## src/rtl/uart_transmitter_controller.sv

```systemverilog
// UART transmitter controller: return path from register file / ALU into
// the TX async FIFO, one byte per write, ALU results sent LSB first.
module uart_transmitter_controller #(
   parameter int DATA_WIDTH       = 8,
   parameter int ALU_RESULT_WIDTH = 16
) (
   input  logic                        clk,
   input  logic                        reset,
   input  logic                        enable,
   input  logic [DATA_WIDTH-1:0]       read_data,
   input  logic                        read_data_valid,
   input  logic [ALU_RESULT_WIDTH-1:0] ALU_result,
   input  logic                        ALU_result_valid,
   input  logic                        FIFO_full,
   output logic [DATA_WIDTH-1:0]       FIFO_write_data,
   output logic                        FIFO_write_enable,
   output logic                        busy
);

   typedef enum logic [1:0] {
      IDLE,
      SEND_READ,
      SEND_ALU_LOW,
      SEND_ALU_HIGH
   } state_t;

   state_t state;
   state_t next_state;

   logic [DATA_WIDTH-1:0]       read_hold;
   logic [ALU_RESULT_WIDTH-1:0] alu_hold;
   logic [DATA_WIDTH-1:0]       last_byte;
   logic [DATA_WIDTH-1:0]       cur_byte;
   logic                        alu_pending;
   logic                        capture_read;
   logic                        capture_alu;
   logic                        advance;

   assign capture_read = (state == IDLE) && enable && read_data_valid;
   assign capture_alu  = (state == IDLE) && enable && ALU_result_valid;
   assign advance      = FIFO_write_enable;

   // State register
   always_ff @(posedge clk) begin
      if (reset) begin
         state <= IDLE;
         busy  <= 1'b0;
      end else begin
         state <= next_state;
         busy  <= (next_state != IDLE);
      end
   end

   // Next-state logic
   always_comb begin
      next_state = state;
      unique case (state)
         IDLE: begin
            if (capture_read)
               next_state = SEND_READ;
            else if (capture_alu)
               next_state = SEND_ALU_LOW;
         end
         SEND_READ: begin
            if (advance)
               next_state = alu_pending ? SEND_ALU_LOW : IDLE;
         end
         SEND_ALU_LOW: begin
            if (advance)
               next_state = SEND_ALU_HIGH;
         end
         SEND_ALU_HIGH: begin
            if (advance)
               next_state = IDLE;
         end
         default: next_state = IDLE;
      endcase
   end

   // Output logic; IDLE replays the last byte so the data bus stays quiet
   always_comb begin
      cur_byte = last_byte;
      unique case (state)
         IDLE:          cur_byte = last_byte;
         SEND_READ:     cur_byte = read_hold;
         SEND_ALU_LOW:  cur_byte = alu_hold[DATA_WIDTH-1:0];
         SEND_ALU_HIGH: cur_byte = alu_hold[2*DATA_WIDTH-1:DATA_WIDTH];
         default:       cur_byte = last_byte;
      endcase
      FIFO_write_data   = cur_byte;
      FIFO_write_enable = (state != IDLE) && !FIFO_full;
   end

   // Holding registers and pending flag
   always_ff @(posedge clk) begin
      if (reset) begin
         read_hold   <= '0;
         alu_hold    <= '0;
         last_byte   <= '0;
         alu_pending <= 1'b0;
      end else begin
         if (capture_read)
            read_hold <= read_data;
         if (capture_alu)
            alu_hold <= ALU_result;
         if (state != IDLE)
            last_byte <= cur_byte;
         if (capture_read && capture_alu)
            alu_pending <= 1'b1;
         else if (state == SEND_READ && advance)
            alu_pending <= 1'b0;
      end
   end

endmodule

```

## config.mk

```make
export PLATFORM = asap7
export DESIGN_NAME = uart_transmitter_controller
export DESIGN_NICKNAME = d
export VERILOG_FILES = /design/src/rtl/uart_transmitter_controller.sv
export SDC_FILE = /design/constraint.sdc
export NUM_CORES = 1
export LEC_CHECK = 0
export BUFFER_PORTS_ARGS = -buffer_cell BUFx3_ASAP7_75t_R
export CAP_MARGIN = 20
export CORE_ASPECT_RATIO = 1.4
export CORE_MARGIN = 1.2
export CORE_UTILIZATION = 49
export CORNER = BC
export CTS_CLUSTER_DIAMETER = 15
export DETAILED_ROUTE_END_ITERATION = 8
export PLACE_DENSITY = 0.77
export SYNTH_ARGS = -nofsm -noshare
export SYNTH_HDL_FRONTEND = slang
export SYNTH_SLANG_ARGS = --single-unit
```

## constraint.sdc

```tcl
# times in ps, capacitances in fF
create_clock -name clk -period 185 [get_ports clk]
set_clock_uncertainty 10 [all_clocks]
set_input_delay 55.5 -clock clk [delete_from_list [all_inputs] [get_ports clk]]
set_output_delay 55.5 -clock clk [all_outputs]
set_load 2 [all_outputs]
```

==> results of run 1 <==
repair_timing:
action	CTS	global route
cloned	1	4
pin swaps	1	1
setup endpoints to repair	27	33
resized for setup	1	7
logic make-up after synthesis:
logic type             Yosys count  synth area share, %
flip-flops                      36                 43.1
buffers and inverters           36                 8.97
AND/OR/NAND/NOR                 51                 18.5
AO/OA/AOI/OAI                   68                 29.4
sequential cells by signal, indices dropped and copies added, names as in the netlist:
signal and flops:
alu_hold 16, alu_pending 1, busy 1, last_byte 8
read_hold 8, state 2
per-stage QoR:
step           TNS, ps  power [mW]
2_1_floorplan    -4.72       0.497
3_3_place_gp      -165       0.544
3_5_place_dp      -206       0.545
4_1_cts           -473       0.711
5_1_grt           -701       0.739
6_report          -582       0.717
cells in the mapped netlist (all sizes together):
library cell  instances  area, um2
NOR2                  6      0.525
OA211                32       3.73
NAND2                31       2.77
OA21                  9      0.919
AND3                  9      0.787
BUF                  14       1.22
OR2                   1     0.0875
OAI21                 1      0.117
DFFHQN               36       10.5
AO21                 25       2.19
AND2                  4      0.350
OA31                  1      0.219
INV                  22      0.962
layer usage:
layer | GRT usage [%] | vias to the layer above | share of wire [%]
M7 | 0 | - | 0
M6 | 0 | 0 | 0
M5 | 2.87 | 0 | 5.3
M4 | 3.23 | 25 | 8.3
M3 | 13.4 | 81 | 49
M2 | 12.9 | 959 | 37
M1 | - | 745 | -
final timing paths:
| check | from | to | slack, ps |
|---|---|---|---|
| hold reg to reg | last_byte[4] | last_byte[4] | 37 |
| hold / removal | reset | alu_pending | 14 |
| setup reg to reg | state[0] | read_hold[0] | -9 |
| setup / recovery | state[0] | FIFO_write_data[0] | -59 |
power groups by stage:
stage	clock (mW)	sequential, mW	combinational [mW]
final	0.175	0.337	0.205
after global routing	0.186	0.339	0.214
after floorplan	0	0.347	0.150
after CTS	0.175	0.336	0.199
after global placement	0	0.348	0.197
after detailed placement	0	0.348	0.197
critical path, cell delays in order (launching register included):
cell and delay, ps:
DFFHQNx2 53, BUFx3 22, NAND2x1 7, OA211x2 25, AO21x1 18, BUFx3 15
cell type report:
cell class                      count  area share (%)
Multi-Input combinational cell    121            39.1
Sequential cell                    36            34.1
Timing Repair Buffer               54            15.8
Tap cell                           60            5.68
Inverter                           22            3.12
Clock buffer                        7            2.18
==> impl_metrics.yaml, run 1 <==
clock_network:
  htree_levels: 2
  root_buffer: "BUFx2"
  cts_buffers: 5
  clk_latency_ps: 38
  cts_hold_buf: 0
  clk_pin_slew_ps: 22
  cts_setup_buffers: 0
  numClockSinks: 36
  cts.path.max_buffers: 2
  cts_tree: "done"
power:
  sequentialPowerShare_pct: 47.0
  p_sw_share_pct: 27.5
  power_switching_uw: 197
  p_leak_nw: 19.7
  p_int_uw: 520
  combPwrFrac_pct: 28.6
  pwr-share-clk_pct: 24.4
  ir_worst_vdd_mv: 14.5
  power_density_nw_per_um2: 23300
sta:
  holdWs_ps: 13.6
  setup_viol: 22
  hold_viol: 0
  slew_violations: 0
  worstMarginPinSlew_ps: 34.9
  fmax_mhz: 4100
  period_minus_slack_ps: 244
  layout_worst_path_cycle_share_pct: 132
  fin_ws_ps: -58.7
  timing.slew.headroom_pct: 89.1
  rsz0062_at_grt: "yes"
finish:
  multiInputGateArea_um2: 12.0
  synthToLayoutAreaGrowth_pct: 26.4
  regArea_um2: 10.5
  fin_nets: 270
  fillerInstances: 270
  layout_common_cells: "BUFx3 (50), DFFHQNx1 (35), OA211x2 (32), NAND2x1 (29), AO21x1 (25)"
  diodes: 0
  drive_above_1_share_pct: 47.1
  final_common_cell: "BUFx3"
  final_core_util_pct: 64.6
  final_area_um2: 30.8
  fin_cells: 300
worst_setup_path:
  start_kind: "flip-flop"
  arrival_ps: 178
  worstSetupPathType: "flip-flop to output pin"
  crit_path_end_kind: "output pin"
  ff2ff_path_depth: 6
  required_ps: 120
  cp_max_fo: 5
place:
  gp_congestion: 0.458
  io_buffers: 39
  pre_cts_ws_ps: -12.3
  hpwl_um: 340
  post_dp_cell_area_um2: 29.5
  post-place-cells: 288
logic_synthesis:
  ys_types: 17
  avgSynthCellArea_um2: 0.128
  syn-cell-area_um2: 24.4
  synth_seq_cells: 36
  yosys_warnings: 1
  syn-instance-count: 191
  syn-num-nets: 221
  ys_seq_area_share_pct: 43.1
routing:
  dr.first_iter.drc_count: 47
  route.m3.wl_um: 231
  m4WireLength_um: 39
  ant_nets: 0
  dr_total_vias: 1810
  drc_errors: 0
  firstDrtPassIters: 2
  vias_per_cell: 6.03
  wirelength_m2_um: 172
  wl_per_cell_um: 1.56
  wirelength_um: 468
global_route:
  grt_max_degree: 22
  grt_pass1_vias: 1735
  grt_pass1_wl_um: 746
  grt_use_total_pct: 6.61
  overflow: 0
die:
  die_x_um: 8.36
  initial_core_util_pct: 51.1
  die_h_um: 10.7
  die-area_um2: 89.8
  core_um2: 47.7
  io_pins: 40
  rows: 30
run_status:
  run_status: "finished with violations"
  violations: "setup timing"
min_path:
  hold_class: "input pin to flip-flop"
  hold_path_depth: 2
job:
  cap_violations: 0
Note: power is estimated with default switching activity, not from simulation.
==> run 2: changes to the inputs <==
- CORE_MARGIN: 1.2 -> 3
- CTS_CLUSTER_DIAMETER: 15 -> 10
==> impl_metrics.yaml, run 2 (synthesized netlist as in run 1, its figures left out) <==
worst_setup_path:
  cp_max_fo: 14
  cp.depth: 5
  critPathSlowestCell: "DFFHQNx1"
  crit_family: "flip-flops"
  start_kind: "flip-flop"
  worstSetupPathType: "flip-flop to output pin"
  critPathMaxStageDelay_ps: 49
  crit_buf_inv: 2
  required_ps: 120
  arrival_ps: 180
  ff2ff_path_depth: 6
  crit_path_end_kind: "output pin"
  path_cells: "BUFx6f, NAND2x1, OA211x2, AO21x1, BUFx3"
sta:
  period_minus_slack_ps: 245
  setup_viol: 10
  timing.slew.headroom_pct: 85.6
  worstMarginPinSlew_ps: 46.0
  hold_viol: 0
  fmax_mhz: 4070
  rsz0062_at_grt: "yes"
  fin_ws_ps: -60.4
  slew_violations: 0
  layout_worst_path_cycle_share_pct: 133
routing:
  firstDrtPassIters: 3
  wirelength_um: 545
  vias_per_cell: 5.93
  wl_per_cell_um: 1.84
  ant_nets: 0
  dr_total_vias: 1762
  drc_errors: 0
  dr.first_iter.drc_count: 90
finish:
  fin_cells: 297
  layout_common_cells: "BUFx3 (46), DFFHQNx1 (36), OA211x2 (32), NAND2x1 (29), AO21x1 (25)"
  final_common_cell: "BUFx3"
  synthToLayoutAreaGrowth_pct: 26.3
  top_regs: "alu_hold (16), last_byte (8), read_hold (8)"
  drive_above_1_share_pct: 46.4
  largest_register: "alu_hold"
  largest_reg_flops: 16
  diodes: 0
  fin_nets: 267
  fillerInstances: 288
min_path:
  hold_path_depth: 2
  hold_class: "input pin to flip-flop"
place:
  gp_congestion: 0.476
  io_buffers: 39
  post-place-cells: 287
  pre_cts_ws_ps: -15.4
  hpwl_um: 438
clock_network:
  cts_tree: "done"
  htree_levels: 2
  root_buffer: "BUFx2"
  cts_buffers: 5
  clk_pin_slew_ps: 23
  cts.path.max_buffers: 2
  clk_latency_ps: 38
  cts_hold_buf: 0
  numClockSinks: 36
die:
  io_pins: 40
  rows: 30
  die_h_um: 14.3
  core_um2: 47.7
  initial_core_util_pct: 51.1
  die-area_um2: 172
  die_x_um: 12.0
power:
  ir_worst_vdd_mv: 11.7
  p_sw_share_pct: 27.4
  power_density_nw_per_um2: 23300
  p_int_uw: 520
  pwr-share-clk_pct: 24.2
  power_switching_uw: 196
  sequentialPowerShare_pct: 47.0
  combPwrFrac_pct: 28.8
  p_leak_nw: 19.7
global_route:
  overflow: 0
  grt_pass1_wl_um: 833
  grt_pass1_vias: 1763
  grt_max_degree: 28
  grt_use_total_pct: 3.84
job:
  cap_violations: 0
run_status:
  run_status: "finished with violations"
  violations: "setup timing"
==> run 2: worst paths after layout <==
check | startpoint | end | slack [ps]
worst max-delay path | state[0] | FIFO_write_data[0] | -60
worst min-delay path | reset | alu_pending | 14
worst min register to register | last_byte[2] | last_byte[2] | 37
worst max register to register | state[1] | alu_hold[0] | -0.2
==> run 2: worst register-to-register path, stage delays in order, from the launching register on <==
cell,delay [ps]
DFFHQNx1,49
BUFx3,22
BUFx4f,15
AND3x4,26
NAND2x2,22
NAND2x1,15
OA211x2,20
==> run 2: layer usage <==
layer / wire [um] / GRT usage [%]
M7: 0 / 0
M6: 0 / 0
M5: 56 / 2.74
M4: 67 / 2.72
M3: 254 / 7.41
M2: 166 / 6.11
==> run 2: final cells by class <==
type	count	area (um2)	share of cell area [%]
sequential	36	10.5	34.1
timing repair buffer	52	4.84	15.7
multi-input combinational	120	12.1	39.2
tap	60	1.75	5.68
inverter	22	0.962	3.12
clock buffer	7	0.671	2.18
==> run 2: through the flow <==
| stage | utilization, % | power, mW | cell area (um2) | hold WS (ps) | setup TNS (ps) |
|---|---|---|---|---|---|
| after detailed placement | 61.8 | 0.548 | 29.5 | 36.1 | -310 |
| after global routing | 64.6 | 0.738 | 30.8 | 11.9 | -599 |
| after CTS | 64.0 | 0.717 | 30.5 | 13.5 | -499 |
| after global placement | 61.8 | 0.546 | 29.5 | 35.5 | -256 |
| final | 64.6 | 0.717 | 30.8 | 13.8 | -495 |
| after floorplan | - | 0.497 | 24.6 | 34.4 | -4.72 |
==> run 2: repair_timing <==
item,4_1_cts,5_1_grt
pin swaps,2,1
endpoints found under the setup margin,28,9
setup buffers,0,2
gates cloned,1,0
resized for setup,5,4
==> run 2: power by group through the flow <==
stage	Clock (mW)	Sequential (mW)	Combinational, mW
4_1_cts	0.175	0.337	0.205
3_3_place_gp	0	0.348	0.198
5_1_grt	0.184	0.338	0.216
6_report	0.174	0.337	0.206
2_1_floorplan	0	0.347	0.150
3_5_place_dp	0	0.349	0.199
